### config.mk
export PLATFORM = ihp-sg13g2
export DESIGN_NAME = vend_dispense_sequencer_flat
export DESIGN_NICKNAME = d
export VERILOG_FILES = /design/src/rtl/vend_dispense_sequencer_if.sv /design/src/rtl/vend_dispense_sequencer.sv /design/src/flat_wrapper.sv
export SDC_FILE = /design/constraint.sdc
export NUM_CORES = 1
export LEC_CHECK = 0
export BUFFER_PORTS_ARGS = -buffer_cell sg13g2_buf_2
export CORE_MARGIN = 24
export CORE_UTILIZATION = 50
export DETAILED_ROUTE_END_ITERATION = 7
export GPL_TIMING_DRIVEN = 0
export HOLD_SLACK_MARGIN = 0.12
export PLACE_DENSITY = 0.7
export RECOVER_POWER = 50
export SYNTH_ARGS = -nofsm -noshare
export SYNTH_HDL_FRONTEND = slang
export SYNTH_SLANG_ARGS = --single-unit
### constraint.sdc
create_clock -name clk -period 1.3 [get_ports clk]
set_clock_uncertainty 0.1 [all_clocks]
set_input_delay 0 -clock clk [delete_from_list [all_inputs] [get_ports clk]]
set_output_delay 0 -clock clk [all_outputs]
set_load 0.02 [all_outputs]
### src/rtl/vend_dispense_sequencer_if.sv
// Vend request handshake between the vending FSM and the dispense sequencer.
interface vend_dispense_sequencer_if;
    logic       req_valid;
    logic [1:0] req_prod;
    logic [1:0] req_change;
    logic       req_ready;

    modport master (
        output req_valid,
        output req_prod,
        output req_change,
        input  req_ready
    );

    modport slave (
        input  req_valid,
        input  req_prod,
        input  req_change,
        output req_ready
    );
endinterface

### src/rtl/vend_dispense_sequencer.sv
// Dispense sequencer: buffers vend requests in a 2-entry FIFO, then runs the
// product motor, waits for the drop sensor and pulses the coin-return solenoid.
// All timing is paced by the slow tick enable.
module vend_dispense_sequencer #(
    parameter int unsigned MOTOR_TICKS    = 4,
    parameter int unsigned COIN_ON_TICKS  = 2,
    parameter int unsigned COIN_OFF_TICKS = 2,
    parameter int unsigned SENSE_TIMEOUT  = 8
) (
    input  logic                            clk,
    input  logic                            rst_n,
    input  logic                            tick,
    vend_dispense_sequencer_if.slave        req_if,
    input  logic                            drop_sense,
    input  logic                            fault_clr,
    output logic [3:0]                      motor_sel,
    output logic                            coin_out,
    output logic                            done,
    output logic                            fault,
    output logic                            busy
);

    typedef enum logic [2:0] {
        StIdle,
        StMotor,
        StWaitDrop,
        StCoinOn,
        StCoinOff,
        StDone,
        StFault
    } state_e;

    localparam int unsigned MaxMs   = (MOTOR_TICKS > SENSE_TIMEOUT) ? MOTOR_TICKS : SENSE_TIMEOUT;
    localparam int unsigned MaxCoin = (COIN_ON_TICKS > COIN_OFF_TICKS) ? COIN_ON_TICKS
                                                                       : COIN_OFF_TICKS;
    localparam int unsigned CntMax  = (MaxMs > MaxCoin) ? MaxMs : MaxCoin;
    localparam int unsigned CntW    = $clog2(CntMax + 1);

    localparam logic [CntW-1:0] MotorLd   = CntW'(MOTOR_TICKS);
    localparam logic [CntW-1:0] SenseLd   = CntW'(SENSE_TIMEOUT);
    localparam logic [CntW-1:0] CoinOnLd  = CntW'(COIN_ON_TICKS);
    localparam logic [CntW-1:0] CoinOffLd = CntW'(COIN_OFF_TICKS);
    localparam logic [CntW-1:0] CntOne    = CntW'(1);

    state_e          state_q;
    logic [CntW-1:0] cnt_q;
    logic [1:0]      rem_q;

    // FIFO storage: each entry is {prod, change}
    logic [3:0] fifo_mem_q [2];
    logic       wr_ptr_q;
    logic       rd_ptr_q;
    logic [1:0] count_q;

    logic       push;
    logic       pop;
    logic [3:0] head;
    logic [1:0] head_prod;
    logic [1:0] head_change;
    logic       cnt_one;

    // Handshake and status decode from registered state
    always_comb begin
        req_if.req_ready = rst_n && (count_q != 2'd2) && !fault;
        push             = req_if.req_valid && req_if.req_ready;
        // Only IDLE pops, so an entry pushed this clk is first seen next clk
        pop              = (state_q == StIdle) && tick && (count_q != 2'd0);
        head             = fifo_mem_q[rd_ptr_q];
        head_prod        = head[3:2];
        head_change      = head[1:0];
        cnt_one          = (cnt_q == CntOne);
        busy             = (state_q != StIdle) || (count_q != 2'd0);
    end

    // Request FIFO: push is not tick-gated, simultaneous push/pop keeps count
    always_ff @(posedge clk) begin
        if (!rst_n) begin
            wr_ptr_q <= 1'b0;
            rd_ptr_q <= 1'b0;
            count_q  <= 2'd0;
        end else begin
            if (push) begin
                fifo_mem_q[wr_ptr_q] <= {req_if.req_prod, req_if.req_change};
                wr_ptr_q             <= ~wr_ptr_q;
            end
            if (pop) begin
                rd_ptr_q <= ~rd_ptr_q;
            end
            case ({push, pop})
                2'b10:   count_q <= count_q + 2'd1;
                2'b01:   count_q <= count_q - 2'd1;
                default: count_q <= count_q;
            endcase
        end
    end

    // Actuator sequencing FSM with registered outputs
    always_ff @(posedge clk) begin
        if (!rst_n) begin
            state_q   <= StIdle;
            cnt_q     <= '0;
            rem_q     <= 2'd0;
            motor_sel <= 4'd0;
            coin_out  <= 1'b0;
            done      <= 1'b0;
            fault     <= 1'b0;
        end else begin
            done <= 1'b0;
            case (state_q)
                StIdle: begin
                    if (pop) begin
                        rem_q     <= head_change;
                        cnt_q     <= MotorLd;
                        motor_sel <= 4'b0001 << head_prod;
                        state_q   <= StMotor;
                    end
                end
                StMotor: begin
                    if (tick) begin
                        if (cnt_one) begin
                            motor_sel <= 4'd0;
                            cnt_q     <= SenseLd;
                            state_q   <= StWaitDrop;
                        end else begin
                            cnt_q <= cnt_q - CntOne;
                        end
                    end
                end
                StWaitDrop: begin
                    if (tick) begin
                        // A sensed drop takes priority over an expiring timeout
                        if (drop_sense) begin
                            if (rem_q != 2'd0) begin
                                coin_out <= 1'b1;
                                cnt_q    <= CoinOnLd;
                                state_q  <= StCoinOn;
                            end else begin
                                done    <= 1'b1;
                                state_q <= StDone;
                            end
                        end else if (cnt_one) begin
                            fault   <= 1'b1;
                            state_q <= StFault;
                        end else begin
                            cnt_q <= cnt_q - CntOne;
                        end
                    end
                end
                StCoinOn: begin
                    if (tick) begin
                        if (cnt_one) begin
                            coin_out <= 1'b0;
                            cnt_q    <= CoinOffLd;
                            rem_q    <= rem_q - 2'd1;
                            state_q  <= StCoinOff;
                        end else begin
                            cnt_q <= cnt_q - CntOne;
                        end
                    end
                end
                StCoinOff: begin
                    if (tick) begin
                        if (cnt_one) begin
                            if (rem_q != 2'd0) begin
                                coin_out <= 1'b1;
                                cnt_q    <= CoinOnLd;
                                state_q  <= StCoinOn;
                            end else begin
                                done    <= 1'b1;
                                state_q <= StDone;
                            end
                        end else begin
                            cnt_q <= cnt_q - CntOne;
                        end
                    end
                end
                StDone: begin
                    state_q <= StIdle;
                end
                StFault: begin
                    // The faulted request is dropped; queued entries stay put
                    if (fault_clr) begin
                        fault   <= 1'b0;
                        state_q <= StIdle;
                    end
                end
                default: begin
                    motor_sel <= 4'd0;
                    coin_out  <= 1'b0;
                    state_q   <= StIdle;
                end
            endcase
        end
    end

endmodule

### src/flat_wrapper.sv
// flat-port wrapper written by rule: the top's interface ports become plain ports
module vend_dispense_sequencer_flat 
#(
    parameter int unsigned MOTOR_TICKS    = 4,
    parameter int unsigned COIN_ON_TICKS  = 2,
    parameter int unsigned COIN_OFF_TICKS = 2,
    parameter int unsigned SENSE_TIMEOUT  = 8
)
  (clk, rst_n, tick, drop_sense, fault_clr, motor_sel, coin_out, done, fault, busy, req_if_req_valid, req_if_req_prod, req_if_req_change, req_if_req_ready);
  vend_dispense_sequencer_if req_if_i ();
  input  logic clk;
  input  logic rst_n;
  input  logic tick;
  input  logic drop_sense;
  input  logic fault_clr;
  output logic [3:0] motor_sel;
  output logic coin_out;
  output logic done;
  output logic fault;
  output logic busy;
  input wire logic [$bits(req_if_i.req_valid)-1:0] req_if_req_valid;
  input wire logic [$bits(req_if_i.req_prod)-1:0] req_if_req_prod;
  input wire logic [$bits(req_if_i.req_change)-1:0] req_if_req_change;
  output wire logic [$bits(req_if_i.req_ready)-1:0] req_if_req_ready;
  assign req_if_i.req_valid = req_if_req_valid;
  assign req_if_i.req_prod = req_if_req_prod;
  assign req_if_i.req_change = req_if_req_change;
  assign req_if_req_ready = req_if_i.req_ready;
  vend_dispense_sequencer #(.MOTOR_TICKS(MOTOR_TICKS), .COIN_ON_TICKS(COIN_ON_TICKS), .COIN_OFF_TICKS(COIN_OFF_TICKS), .SENSE_TIMEOUT(SENSE_TIMEOUT)) u_core (.clk(clk), .rst_n(rst_n), .tick(tick), .req_if(req_if_i), .drop_sense(drop_sense), .fault_clr(fault_clr), .motor_sel(motor_sel), .coin_out(coin_out), .done(done), .fault(fault), .busy(busy));
endmodule
### ihp-sg13g2_excerpts/config.mk
# Excerpt of ihp-sg13g2/config.mk
# The design's config.mk overrides what is set with ?=.
export DONT_USE_CELLS += \
sg13g2_lgcp_1 \
sg13g2_sighold \
sg13g2_slgcp_1 \
sg13g2_dfrbp_2
export CORE_MARGIN ?= 17.5
export PLACE_DENSITY ?= 0.65
export MIN_ROUTING_LAYER    ?= Metal2
export MAX_ROUTING_LAYER    ?= Metal5
### ihp-sg13g2_excerpts/tech.lef
# Excerpt of ihp-sg13g2/lef/sg13g2_tech.lef
LAYER Metal1
  TYPE ROUTING ;
  DIRECTION HORIZONTAL ;
  PITCH 0.42 ;
  WIDTH 0.16 ;
END Metal1
LAYER Metal2
  TYPE ROUTING ;
  DIRECTION VERTICAL ;
  PITCH 0.48 ;
  WIDTH 0.20 ;
END Metal2
LAYER Metal3
  TYPE ROUTING ;
  DIRECTION HORIZONTAL ;
  PITCH 0.42 ;
  WIDTH 0.20 ;
END Metal3
LAYER Metal4
  TYPE ROUTING ;
  DIRECTION VERTICAL ;
  PITCH 0.48 ;
  WIDTH 0.20 ;
END Metal4
LAYER Metal5
  TYPE ROUTING ;
  DIRECTION HORIZONTAL ;
  PITCH 0.42 ;
  WIDTH 0.20 ;
END Metal5
# Excerpt of ihp-sg13g2/lef/sg13g2_stdcell.lef
SITE CoreSite
  CLASS CORE ;
  SIZE 0.48 BY 3.78 ;
END CoreSite
### ihp-sg13g2_excerpts/setRC.tcl
# Excerpt of ihp-sg13g2/setRC.tcl
# Resistance in kohm and capacitance in pF, per um of wire. Final timing uses extracted values instead.
set_layer_rc -layer Metal2 -resistance 2.53519E-03 -capacitance 1.69121E-04
set_layer_rc -layer Metal3 -resistance 1.54329E-03 -capacitance 1.82832E-04
set_layer_rc -layer Metal4 -resistance 6.31424E-04 -capacitance 1.66454E-04
set_layer_rc -layer Metal5 -resistance 6.84051E-04 -capacitance 8.57431E-05
set_wire_rc -signal -resistance 2.07259E-03 -capacitance 1.73072E-04
set_wire_rc -clock -resistance 2.48603E-03 -capacitance 1.44812E-04
### ihp-sg13g2_excerpts/cells.lib
/* An excerpt, not the whole library; the values are those that the flow read. It holds, for a
   selection of cell families, the type with the most total area after synthesis of the first run.
   Some cells of the worst setup path after layout of the first run are included. Some of that
   path's arcs have their delay table, in full. The other tables are samples, cut to their first
   index points. Everything else is left out. */
/* ihp-sg13g2/lib/sg13g2_stdcell_typ_1p20V_25C.lib */
library (sg13g2_stdcell_typ_1p20V_25C) {
  delay_model : table_lookup;
  capacitive_load_unit (1,pf);
  leakage_power_unit : "1pW";
  time_unit : "1ns";
  voltage_unit : "1V";
  nom_temperature : 25;
  nom_voltage : 1.2;
  operating_conditions (sg13g2_stdcell_typ_1p20V_25C) {
    process : 1;
    temperature : 25;
    voltage : 1.2;
  }
  lu_table_template (TIMING_DELAY_7x7ds1) {
    variable_1 : input_net_transition;
    variable_2 : total_output_net_capacitance;
  }
  power_lut_template (passive_POWER_7x1ds1) {
    variable_1 : input_transition_time;
  }
  cell (sg13g2_buf_2) {
    area : 9.072;
    pin (X) {
      direction : "output";
      function : "A";
      timing () {
        related_pin : "A";
        timing_sense : positive_unate;
        timing_type : combinational;
        cell_fall (TIMING_DELAY_7x7ds1) {
          index_1 ("0.0186, 0.0966, 0.174, 0.3294, 0.6408, 1.263, 2.5074");
          index_2 ("0.001, 0.0468, 0.078, 0.1296, 0.216, 0.36, 0.6");
          values ( \
            "0.0610477, 0.122568, 0.157706, 0.215185, 0.311077, 0.470558, 0.736255", \
            "0.0973287, 0.160149, 0.195372, 0.252816, 0.348678, 0.508213, 0.773823", \
            "0.121182, 0.185907, 0.221283, 0.278717, 0.374545, 0.533945, 0.799671", \
            "0.154834, 0.224317, 0.259635, 0.317004, 0.4127, 0.572011, 0.837483", \
            "0.200369, 0.278554, 0.314848, 0.371552, 0.466412, 0.625818, 0.890958", \
            "0.25536, 0.348347, 0.386094, 0.442896, 0.537948, 0.696205, 0.961124", \
            "0.323575, 0.436744, 0.478766, 0.539276, 0.635419, 0.794093, 1.05872" \
          );
        }
      }
    }
    pin (A) {
      direction : "input";
      capacitance : 0.00261926;
      rise_capacitance : 0.002663;
      fall_capacitance : 0.00257552;
    }
  }
  cell (sg13g2_dfrbpq_1) {
    area : 48.9888;
    cell_leakage_power : 510.516;
    pin (Q) {
      direction : "output";
      function : "IQ";
    }
    pin (CLK) {
      direction : "input";
      capacitance : 0.00276968;
      rise_capacitance : 0.00296935;
      fall_capacitance : 0.00253673;
      internal_power () {
        rise_power (passive_POWER_7x1ds1) {
          index_1 ("0.0186, 0.0966, 0.174");
          values ( \
            "0.0110468, 0.0106605, 0.0106869" \
          );
        }
      }
    }
    pin (D) {
      direction : "input";
      capacitance : 0.00141962;
      rise_capacitance : 0.00140953;
      fall_capacitance : 0.00142972;
    }
    pin (RESET_B) {
      direction : "input";
      capacitance : 0.00508666;
      rise_capacitance : 0.00509659;
      fall_capacitance : 0.00507838;
    }
    ff (IQ,IQN) {
      clear : "RESET_B'";
      clocked_on : "CLK";
      next_state : "D";
    }
  }
  cell (sg13g2_inv_2) {
    area : 7.2576;
    pin (Y) {
      direction : "output";
      function : "!(A)";
      timing () {
        related_pin : "A";
        timing_sense : negative_unate;
        timing_type : combinational;
        cell_fall (TIMING_DELAY_7x7ds1) {
          index_1 ("0.0186, 0.0966, 0.174, 0.3294, 0.6408, 1.263, 2.5074");
          index_2 ("0.001, 0.0468, 0.078, 0.1296, 0.216, 0.36, 0.6");
          values ( \
            "0.0173028, 0.0716669, 0.106156, 0.163123, 0.258475, 0.417396, 0.68226", \
            "0.0342181, 0.117249, 0.15504, 0.213225, 0.308645, 0.46743, 0.732307", \
            "0.0429622, 0.15119, 0.195612, 0.259395, 0.357625, 0.516723, 0.781222", \
            "0.0539328, 0.201876, 0.259013, 0.336465, 0.4471, 0.613105, 0.878538", \
            "0.0687964, 0.27678, 0.354385, 0.456963, 0.594909, 0.787725, 1.07158", \
            "0.0883517, 0.380479, 0.491683, 0.632519, 0.819937, 1.06572, 1.40555", \
            "0.113438, 0.515765, 0.676644, 0.88139, 1.14059, 1.48104, 1.92428" \
          );
        }
      }
    }
    pin (A) {
      direction : "input";
      capacitance : 0.00567488;
      rise_capacitance : 0.0057764;
      fall_capacitance : 0.00557335;
    }
  }
  cell (sg13g2_mux2_1) {
    area : 18.144;
    cell_leakage_power : 246.339;
    pin (X) {
      direction : "output";
      function : "(!S*A0)+(S*A1)";
    }
    pin (A0) {
      direction : "input";
      capacitance : 0.00278055;
      rise_capacitance : 0.00282301;
      fall_capacitance : 0.00273808;
    }
    pin (A1) {
      direction : "input";
      capacitance : 0.00288461;
      rise_capacitance : 0.0029269;
      fall_capacitance : 0.00284232;
    }
    pin (S) {
      direction : "input";
      capacitance : 0.00505031;
      rise_capacitance : 0.00509659;
      fall_capacitance : 0.00500403;
    }
  }
  cell (sg13g2_nor2_1) {
    area : 7.2576;
    cell_leakage_power : 82.9235;
    pin (Y) {
      direction : "output";
      function : "!(A+B)";
    }
    pin (A) {
      direction : "input";
      capacitance : 0.00304068;
      rise_capacitance : 0.00301218;
      fall_capacitance : 0.00306918;
    }
    pin (B) {
      direction : "input";
      capacitance : 0.00291906;
      rise_capacitance : 0.00299277;
      fall_capacitance : 0.00284534;
    }
  }
}
* Cells and area after synthesis of the first run, for the excerpt's cell types *
cells by type
  library cell                   number  area of all instances (µm²)
  dfrbpq_1                       29      1,420.7
  mux2_1                         20      362.9
  nor2_1                         27      196.0
  inv_2                          2       14.5
  buf_2                          1       9.1
  types not in the excerpt (30)  137     1,351.5
  total                          216     3,354.6

* Cell delays on the worst setup path of the routed design of the first run *
Extracted parasitics: loads include the wires, and delays are computed at the effective capacitance, not at the whole load.

launch
  path type = reg-to-reg
  launch clock arrival = 0.2206 ns

arc by arc
  library cell  pins      transitions   input wire delay (ns)  input transition (ns)  fanout  load capacitance (pF)  arc delay (ns)
  dfrbpq_2      CLK -> Q  rise -> rise  0.0000                 0.0370                 5       0.0274                 0.2176
  buf_1         A -> X    rise -> rise  0.0004                 0.0669                 1       0.0124                 0.1037
  inv_2         A -> Y    rise -> fall  0.0003                 0.0594                 2       0.0128                 0.0440
  buf_2         A -> X    fall -> fall  0.0002                 0.0316                 8       0.0447                 0.1255
  nor3_2        C -> Y    fall -> rise  0.0005                 0.0808                 2       0.0124                 0.1177
  a21oi_1       A2 -> Y   rise -> fall  0.0002                 0.1166                 1       0.0036                 0.0897
  o21ai_1       A2 -> Y   fall -> rise  0.0000                 0.0561                 1       0.0036                 0.0914
  buf_2         A -> X    rise -> rise  0.0000                 0.0761                 3       0.0224                 0.1166
  mux2_1        S -> X    rise -> fall  0.0003                 0.0566                 1       0.0022                 0.1585

at the end point
  arrival time = 1.2871 ns
  required time = 1.3073 ns
  setup slack = 0.0202 ns

==> results of run 1 <==
where the power goes:
| group | total (W) | internal (W) | switching, W |
|---|---|---|---|
| clock network | 0.000480 | 0.000259 | 0.000221 |
| registers | 0.00141 | 0.00136 | 0.0000533 |
| logic | 0.000626 | 0.000315 | 0.000312 |
per-layer routing:
metal	part of all wire [%]	vias to the layer above	track usage (%)	routed length, um
Metal1	-	956	-	-
Metal2	50	803	14.59	3503
Metal3	40	105	8.134	2813
Metal4	9.1	0	0	636
Metal5	0	-	0	0
synth_stat cells (2+ instances only):
library cell   n
nand3b_1       2
and2_1         5
nor2_1        27
nand2_1       13
a221oi_1       3
buf_1          2
xor2_1         2
xnor2_1        2
o21ai_1       20
nand2b_1       8
inv_1          8
mux2_1        20
nor2_2         2
nor2b_1        5
a21oi_1       16
a22oi_1        5
inv_2          2
nand3_1        5
dfrbpq_1      29
nor4_1         2
buf_8          3
nand4_1        8
buf_4          2
or2_1          3
nor3_1        12
worst paths after layout:
| check | slack (ns) | cells past startpoint | endpoint | from |
|---|---|---|---|---|
| setup / recovery | 0.02 | 8 | u_core.state_q[0]$_SDFFE_PN0P_ | u_core.state_q[0]$_SDFFE_PN0P_ |
| hold / removal | 0.18 | 2 | u_core.coin_out$_SDFFE_PN0P_ | u_core.coin_out$_SDFFE_PN0P_ |
| setup reg to reg | 0.02 | 8 | u_core.state_q[0]$_SDFFE_PN0P_ | u_core.state_q[0]$_SDFFE_PN0P_ |
| hold reg to reg | 0.18 | 2 | u_core.coin_out$_SDFFE_PN0P_ | u_core.coin_out$_SDFFE_PN0P_ |
per-stage QoR:
| stage | area [sq um] | utilization (%) |
|---|---|---|
| floorplan | 3558 | - |
| global placement | 3721 | 57.45 |
| detailed placement | 3779 | 58.35 |
| CTS | 4197 | 64.79 |
| global route | 4391 | 67.79 |
| finish | 4391 | 67.79 |
timing repair:
item / 4_1_cts / 5_1_grt
resized for setup: 12 / 15
hold buffers: 9 / 0
hold endpoints to repair: 22 / 0
pin swaps: 4 / 20
setup endpoints to repair: 14 / 22
setup buffers: 8 / 15
cell usage in the layout (no fill, tap or decap), drive strengths merged:
cell type / n
or4: 2
nand3b: 2
nor4: 2
o21ai: 20
a221oi: 3
dlygate4sd3: 9
mux2: 20
and2: 5
inv: 13
nand2: 13
dfrbpq: 29
a21oi: 16
or3: 1
tiehi: 29
nand3: 5
nor2: 29
xor2: 2
a22oi: 5
buf: 66
a21o: 1
nand2b: 8
nand4: 8
nor3: 13
nor2b: 6
or2: 4
xnor2: 2
and3: 1
registers in the layout (all words and copies together), names as in the netlist, named ones only:
register and cells:
u_core.count_q 2, u_core.rem_q 2, u_core.rd_ptr_q 1, u_core.fifo_mem_q 8
u_core.coin_out 1, u_core.motor_sel 4, u_core.state_q 3, u_core.wr_ptr_q 1
u_core.fault 1, u_core.cnt_q 4, u_core.done 1
cell type report:
class	instances	area, sq um	area share, %
Multi-Input combinational cell	168	1776	40.45
Sequential cell	29	1426	32.48
Timing Repair Buffer	58	635.0	14.46
Tie cell	29	210.5	4.793
Buffer	8	137.9	3.140
Clock buffer	9	130.6	2.975
Inverter	10	58.06	1.322
Clock inverter	3	16.33	0.3719
tightest hold or removal path: stages, from the launching register on:
cell and delay [ns]:
dfrbpq_1 0.17, a21oi_1 0.04, nor2b_1 0.03
cells by family after synthesis:
| family | Yosys count | share of synthesized area (%) |
|---|---|---|
| other | 1 | 0.2163 |
| XOR/XNOR | 4 | 1.731 |
| AO/OA/AOI/OAI | 45 | 13.03 |
| buffers and inverters | 18 | 5.409 |
| multiplexers | 20 | 10.82 |
| AND/OR/NAND/NOR | 99 | 26.45 |
| flip-flops | 29 | 42.35 |
==> impl_metrics.prom, run 1 <==
# TYPE chip_impl_metric gauge
chip_impl_metric{name="tritoncts.num_buffers",unit=""} 9
chip_impl_metric{name="cts.clk_slew.worst_paths",unit="ns"} 0.04
chip_impl_metric{name="worst-path-max-fanout",unit=""} 8
chip_impl_metric{name="layout_setup_ws",unit="ns"} 0.02015
chip_impl_metric{name="setup-violations-final",unit=""} 0
chip_impl_metric{name="post_synth_num_cell_types",unit=""} 35
chip_impl_metric{name="floorplan.die_area",unit="sq um"} 16880
chip_impl_metric{name="later_pin_clock_latency_in_the_skew_report",unit="ns"} 0.23
chip_impl_metric{name="ios",unit=""} 19
chip_impl_metric{name="grt_antenna_before_repair",unit=""} 0
chip_impl_metric{name="tap_cells",unit=""} 0
chip_impl_info{name="worst_path_max_delay_cell",value="dfrbpq_2"} 1
chip_impl_metric{name="fin_setup_tns",unit="ns"} 0
chip_impl_metric{name="final_antenna_net_count",unit=""} 0
chip_impl_metric{name="fmax",unit="GHz"} 0.7813
chip_impl_metric{name="synthCells",unit=""} 216
chip_impl_metric{name="pins_over_their_fanout_limit",unit=""} 0
chip_impl_metric{name="num_vias",unit=""} 1864
chip_impl_metric{name="antennaDiodeCount",unit=""} 0
chip_impl_metric{name="preCtsSetupSlack",unit="ns"} -0.2790
chip_impl_metric{name="hold-worst-slack",unit="ns"} 0.1794
chip_impl_metric{name="ys.warnings.count",unit=""} 1
chip_impl_metric{name="synth.ff_latch_count",unit=""} 29
chip_impl_metric{name="ys_seq_area_share",unit="%"} 42.35
chip_impl_metric{name="portBuffers",unit=""} 18
chip_impl_metric{name="final.min_clock_period",unit="ns"} 1.280
chip_impl_metric{name="critPathRequiredTime",unit="ns"} 1.31
chip_impl_metric{name="power.density_cell_area",unit="nW/um^2"} 573.9
chip_impl_metric{name="place.gp.congestion",unit=""} 0.4643
chip_impl_metric{name="arrival",unit="ns"} 1.29
chip_impl_metric{name="place.detailed.instances",unit=""} 270
chip_impl_info{name="end_kind",value="register"} 1
chip_impl_metric{name="grt_util_all_layers",unit="%"} 5.493
chip_impl_metric{name="chipHeight",unit="um"} 129.9
chip_impl_metric{name="max-vdd-ir-drop",unit="uV"} 7838
chip_impl_metric{name="grt_pass1_vias",unit=""} 1742
chip_impl_metric{name="synth_area",unit="sq um"} 3355
chip_impl_info{name="path_class",value="reg2reg"} 1
chip_impl_metric{name="routed_wire_length_per_instance",unit="um"} 22.14
chip_impl_metric{name="cts_buffer_depth",unit=""} 2
chip_impl_metric{name="finalPower",unit="W"} 0.002520
chip_impl_info{name="cts.root.buffer_cell",value="buf_4"} 1
chip_impl_metric{name="drt_first_pass_iters",unit=""} 4
chip_impl_info{name="cpMostUsedCell",value="buf_2"} 1
chip_impl_metric{name="timing.critical_path.slowest_cell_delay",unit="ns"} 0.22
chip_impl_metric{name="worstMarginPinSlew",unit="ns"} 0.2493
chip_impl_metric{name="cp.buffers_inverters",unit=""} 4
chip_impl_metric{name="die_w",unit="um"} 129.9
chip_impl_info{name="critical_path.cell_chain",value="buf_1, inv_2, buf_2, nor3_2, a21oi_1, o21ai_1, buf_2, mux2_1"} 1
chip_impl_metric{name="max-slew-margin-rel",unit="%"} 90.06
chip_impl_info{name="worstHoldPathType",value="reg2reg"} 1
chip_impl_metric{name="drt_iter0_markers",unit=""} 111
chip_impl_metric{name="post-route-period-util",unit="%"} 98.45
chip_impl_metric{name="drt-total-wl",unit="mm"} 6.953
chip_impl_info{name="status",value="finished clean"} 1
chip_impl_metric{name="wire_length_of_the_first_global_routing_pass",unit="mm"} 10.55
chip_impl_metric{name="layout-drive-gt1-share",unit="%"} 16.24
chip_impl_metric{name="cts-htree-levels",unit=""} 3
chip_impl_metric{name="floorplan_core_area",unit="sq um"} 6477
chip_impl_metric{name="fp-row-count",unit=""} 21
chip_impl_metric{name="number_of_vias_per_cell",unit=""} 5.936
chip_impl_metric{name="report.final.hold_viol_count",unit=""} 0
chip_impl_metric{name="grt_start_max_net_pins",unit=""} 9
chip_impl_metric{name="dpl.hpwl",unit="mm"} 4.843
chip_impl_info{name="synth_largest_area_cell",value="dfrbpq_1"} 1
chip_impl_metric{name="clock_sinks",unit=""} 29
chip_impl_metric{name="start_util",unit="%"} 51.79
chip_impl_metric{name="power_leakage",unit="nW"} 157.1
chip_impl_info{name="worst_setup_path_start_kind",value="register"} 1
chip_impl_info{name="netlist_top_cells_area",value="dfrbpq_1, mux2_1, nor2_1"} 1
chip_impl_info{name="path_delay_family",value="buffers and inverters"} 1
chip_impl_metric{name="post_synth.cell_area_avg",unit="sq um"} 15.53
chip_impl_metric{name="max_cap_violations",unit=""} 0
chip_impl_metric{name="timing.final.max_slew_violations",unit=""} 0
chip_impl_metric{name="areaGrowthSynthToFinish",unit="%"} 30.88
chip_impl_metric{name="post-synth-top-area-fraction",unit="%"} 42.35
chip_impl_metric{name="fin_cells",unit=""} 314
chip_impl_metric{name="post_layout_net_count",unit=""} 323
chip_impl_info{name="synth_ff_type",value="dfrbpq_1"} 1
chip_impl_metric{name="grt_overflow_total",unit=""} 0
chip_impl_info{name="cts_tree",value="done"} 1
chip_impl_metric{name="drt_drc_violations_left",unit=""} 0
chip_impl_metric{name="fillers",unit=""} 324
No activity file was read; power rests on OpenSTA's default activity.
==> run 2: changes to the inputs <==
Settings changed: CORE_ASPECT_RATIO from default to 1.25.
==> impl_metrics.prom, run 2 (synthesis gave the netlist of run 1 again) <==
# TYPE chip_impl_metric gauge
chip_impl_info{name="status",value="finished with violations"} 1
chip_impl_info{name="failed_checks",value="setup timing"} 1
chip_impl_metric{name="floorplan_core_area",unit="sq um"} 6343
chip_impl_metric{name="floorplan.die_area",unit="sq um"} 16930
chip_impl_info{name="rr_startpoint",value="u_core.state_q[0]$_SDFFE_PN0P_"} 1
chip_impl_info{name="cp-startpoint",value="u_core.state_q[0]$_SDFFE_PN0P_"} 1
chip_impl_info{name="critical_path.cell_chain",value="buf_8, buf_8, o21ai_1, buf_1, o21ai_1, o21ai_1, buf_2, mux2_1"} 1
chip_impl_metric{name="power_frac_seq",unit="%"} 56.4
chip_impl_info{name="final_cell_mix",value="buf_1, tiehi, dfrbpq_1, nor2_1"} 1
chip_impl_info{name="crit-reg2reg-capture",value="u_core.state_q[2]$_SDFFE_PN0P_"} 1
chip_impl_metric{name="arrival",unit="ns"} 1.33
chip_impl_metric{name="num_vias",unit=""} 1936
chip_impl_info{name="cts.root.buffer_cell",value="buf_4"} 1
chip_impl_metric{name="fmax",unit="GHz"} 0.7506
chip_impl_metric{name="cts_buffer_depth",unit=""} 2
chip_impl_metric{name="power_report.internal_total",unit="W"} 0.001925
chip_impl_metric{name="drt_first_pass_iters",unit=""} 4
chip_impl_metric{name="ios",unit=""} 19
chip_impl_metric{name="grt_overflow_total",unit=""} 0
chip_impl_metric{name="fp-row-count",unit=""} 23
chip_impl_metric{name="portBuffers",unit=""} 18
chip_impl_metric{name="switching_power_summed_over_all_nets",unit="W"} 0.0005863
chip_impl_metric{name="areaGrowthSynthToFinish",unit="%"} 31.58
chip_impl_metric{name="clockPowerShare",unit="%"} 19.0
chip_impl_metric{name="dpl.hpwl",unit="mm"} 5.263
chip_impl_metric{name="fin_setup_tns",unit="ns"} -0.09389
chip_impl_metric{name="worst-path-max-fanout",unit=""} 8
chip_impl_metric{name="preCtsSetupSlack",unit="ns"} -0.2709
chip_impl_info{name="path_class",value="reg2reg"} 1
chip_impl_metric{name="cts.clk_slew.worst_paths",unit="ns"} 0.03
chip_impl_info{name="whs_endpoint",value="u_core.cnt_q[3]$_SDFFE_PN0P_"} 1
chip_impl_metric{name="drt-total-wl",unit="mm"} 7.434
chip_impl_metric{name="timing.critical_path.slowest_cell_delay",unit="ns"} 0.21
chip_impl_metric{name="critPathRequiredTime",unit="ns"} 1.30
chip_impl_metric{name="setup-violations-final",unit=""} 5
chip_impl_metric{name="timing.final.max_slew_violations",unit=""} 0
chip_impl_metric{name="grt_pass1_vias",unit=""} 1803
chip_impl_metric{name="chipHeight",unit="um"} 139.6
chip_impl_metric{name="grt_antenna_before_repair",unit=""} 0
chip_impl_metric{name="reg2reg_depth",unit=""} 8
chip_impl_metric{name="power.share.switching",unit="%"} 23.35
chip_impl_metric{name="power_leakage",unit="nW"} 148.5
chip_impl_metric{name="max_cap_violations",unit=""} 0
chip_impl_info{name="mostFrequentLayoutCell",value="buf_1"} 1
chip_impl_metric{name="layout_setup_ws",unit="ns"} -0.03221
chip_impl_metric{name="place.gp.congestion",unit=""} 0.4939
chip_impl_metric{name="drt_iter0_markers",unit=""} 111
chip_impl_metric{name="routed_wire_length_per_instance",unit="um"} 23.60
chip_impl_metric{name="report.final.hold_viol_count",unit=""} 0
chip_impl_metric{name="later_pin_clock_latency_in_the_skew_report",unit="ns"} 0.22
chip_impl_info{name="cpMostUsedCell",value="o21ai_1"} 1
chip_impl_metric{name="pins_over_their_fanout_limit",unit=""} 0
chip_impl_info{name="largestRegisters",value="u_core.fifo_mem_q (8), u_core.cnt_q (4), u_core.motor_sel (4)"} 1
chip_impl_info{name="worstHoldPathType",value="in2reg"} 1
chip_impl_metric{name="finish.instance_area",unit="sq um"} 4414
chip_impl_metric{name="max-vdd-ir-drop",unit="uV"} 5163
chip_impl_metric{name="start_util",unit="%"} 52.89
chip_impl_metric{name="layout-drive-gt1-share",unit="%"} 15.24
chip_impl_info{name="unrepaired_setup_endpoints_after_global_routing",value="yes"} 1
chip_impl_info{name="largest_register_by_flop_count",value="u_core.fifo_mem_q"} 1
chip_impl_metric{name="post_layout_net_count",unit=""} 324
chip_impl_metric{name="tap_cells",unit=""} 0
chip_impl_metric{name="clock_sinks",unit=""} 29
chip_impl_metric{name="post-route-util",unit="%"} 69.59
chip_impl_metric{name="final.min_clock_period",unit="ns"} 1.332
chip_impl_info{name="min-delay-start",value="rst_n"} 1
chip_impl_metric{name="cts-htree-levels",unit=""} 3
chip_impl_info{name="worst_path_max_delay_cell",value="dfrbpq_2"} 1
chip_impl_metric{name="final_antenna_net_count",unit=""} 0
chip_impl_metric{name="number_of_vias_per_cell",unit=""} 6.146
chip_impl_info{name="end_kind",value="register"} 1
chip_impl_info{name="cts_tree",value="done"} 1
chip_impl_metric{name="post-route-period-util",unit="%"} 102.5
chip_impl_metric{name="wire_length_of_the_first_global_routing_pass",unit="mm"} 11.15
chip_impl_metric{name="drt_drc_violations_left",unit=""} 0
chip_impl_metric{name="antennaDiodeCount",unit=""} 0
chip_impl_metric{name="postPlaceCellArea",unit="sq um"} 3779
chip_impl_metric{name="timing.hold.worst_path_depth",unit=""} 6
chip_impl_info{name="worst_setup_path_start_kind",value="register"} 1
chip_impl_metric{name="largest_register_ff_count",unit=""} 8
chip_impl_metric{name="die_w",unit="um"} 121.3
chip_impl_metric{name="grt_util_all_layers",unit="%"} 6.075
chip_impl_metric{name="worstMarginPinSlew",unit="ns"} 0.2917
chip_impl_metric{name="tritoncts.num_buffers",unit=""} 9
chip_impl_metric{name="pwr-share-comb",unit="%"} 24.6
chip_impl_metric{name="grt_start_max_net_pins",unit=""} 9
chip_impl_metric{name="power.density_cell_area",unit="nW/um^2"} 568.8
chip_impl_metric{name="max-slew-margin-rel",unit="%"} 88.37
chip_impl_metric{name="register_to_register_setup_slack",unit="ns"} -0.03
[run 2: cell types whose count changed in the layout (fill, tap and decap cells not counted), sizes merged]
cell	before	now
dlygate4sd3	9	10
[run 2: cell type report]
type | count | area (sq um)
Clock buffer | 9 | 130.6
Timing Repair Buffer | 59 | 653.2
Tie cell | 29 | 210.5
Clock inverter | 3 | 16.33
Buffer | 8 | 159.7
Inverter | 10 | 58.06
Fill cell | 318 | 1929
Multi-Input combinational cell | 168 | 1762
Sequential cell | 29 | 1424
[run 2: timing repair]
action / 4_1_cts / 5_1_grt
endpoints found under the hold margin: 23 / 0
hold buffers: 10 / 0
pin swaps: 7 / 12
gates resized for setup: 13 / 9
endpoints found under the setup margin: 18 / 14
setup buffers: 8 / 15
[run 2: worst max-delay path by stage]
stage	to	slack, ns	depth (start not counted)
floorplan	u_core.fifo_mem_q[1][3]$_DFFE_PP_	0.09	4
global placement	u_core.state_q[2]$_SDFFE_PN0P_	-0.11	5
detailed placement	u_core.state_q[2]$_SDFFE_PN0P_	-0.27	9
CTS	u_core.cnt_q[0]$_SDFFE_PN0P_	0.01	7
global route	u_core.rem_q[0]$_SDFFE_PN0P_	-0.07	9
finish	u_core.state_q[2]$_SDFFE_PN0P_	-0.03	8
[run 2: per-stage QoR]
step | power (W) | instances | hold WS [ns]
2_1_floorplan | 0.001782 | 244 | -0.002809
3_3_place_gp | 0.001911 | 262 | 0.09622
3_5_place_dp | 0.001923 | 270 | 0.09837
4_1_cts | 0.002460 | 300 | 0.1508
5_1_grt | 0.002627 | 315 | 0.1797
6_report | 0.002511 | 315 | 0.1658
[run 2: power groups by stage]
stage	clock network [W]	logic (W)	registers, W
4_1_cts	0.000489	0.000556	0.00142
3_5_place_dp	0	0.000492	0.00143
5_1_grt	0.000533	0.000666	0.00143
6_report	0.000477	0.000618	0.00142
3_3_place_gp	0	0.000484	0.00143
2_1_floorplan	0	0.000367	0.00142
[run 2: metal layers]
metal	up-vias	global-route usage, %	share of wire [%]	wire, um
Metal5	-	0	0.23	17
Metal4	4	0.3001	11	819
Metal2	857	16.23	50	3744
Metal1	956	-	-	-
Metal3	119	8.593	38	2852
[run 2: worst max-delay path: cells and delay by family (launching register included)]
family,cells,cell delay (ns)
flops,1,0.21
buf+inv,4,0.41
compound gates,3,0.33
mux,1,0.17
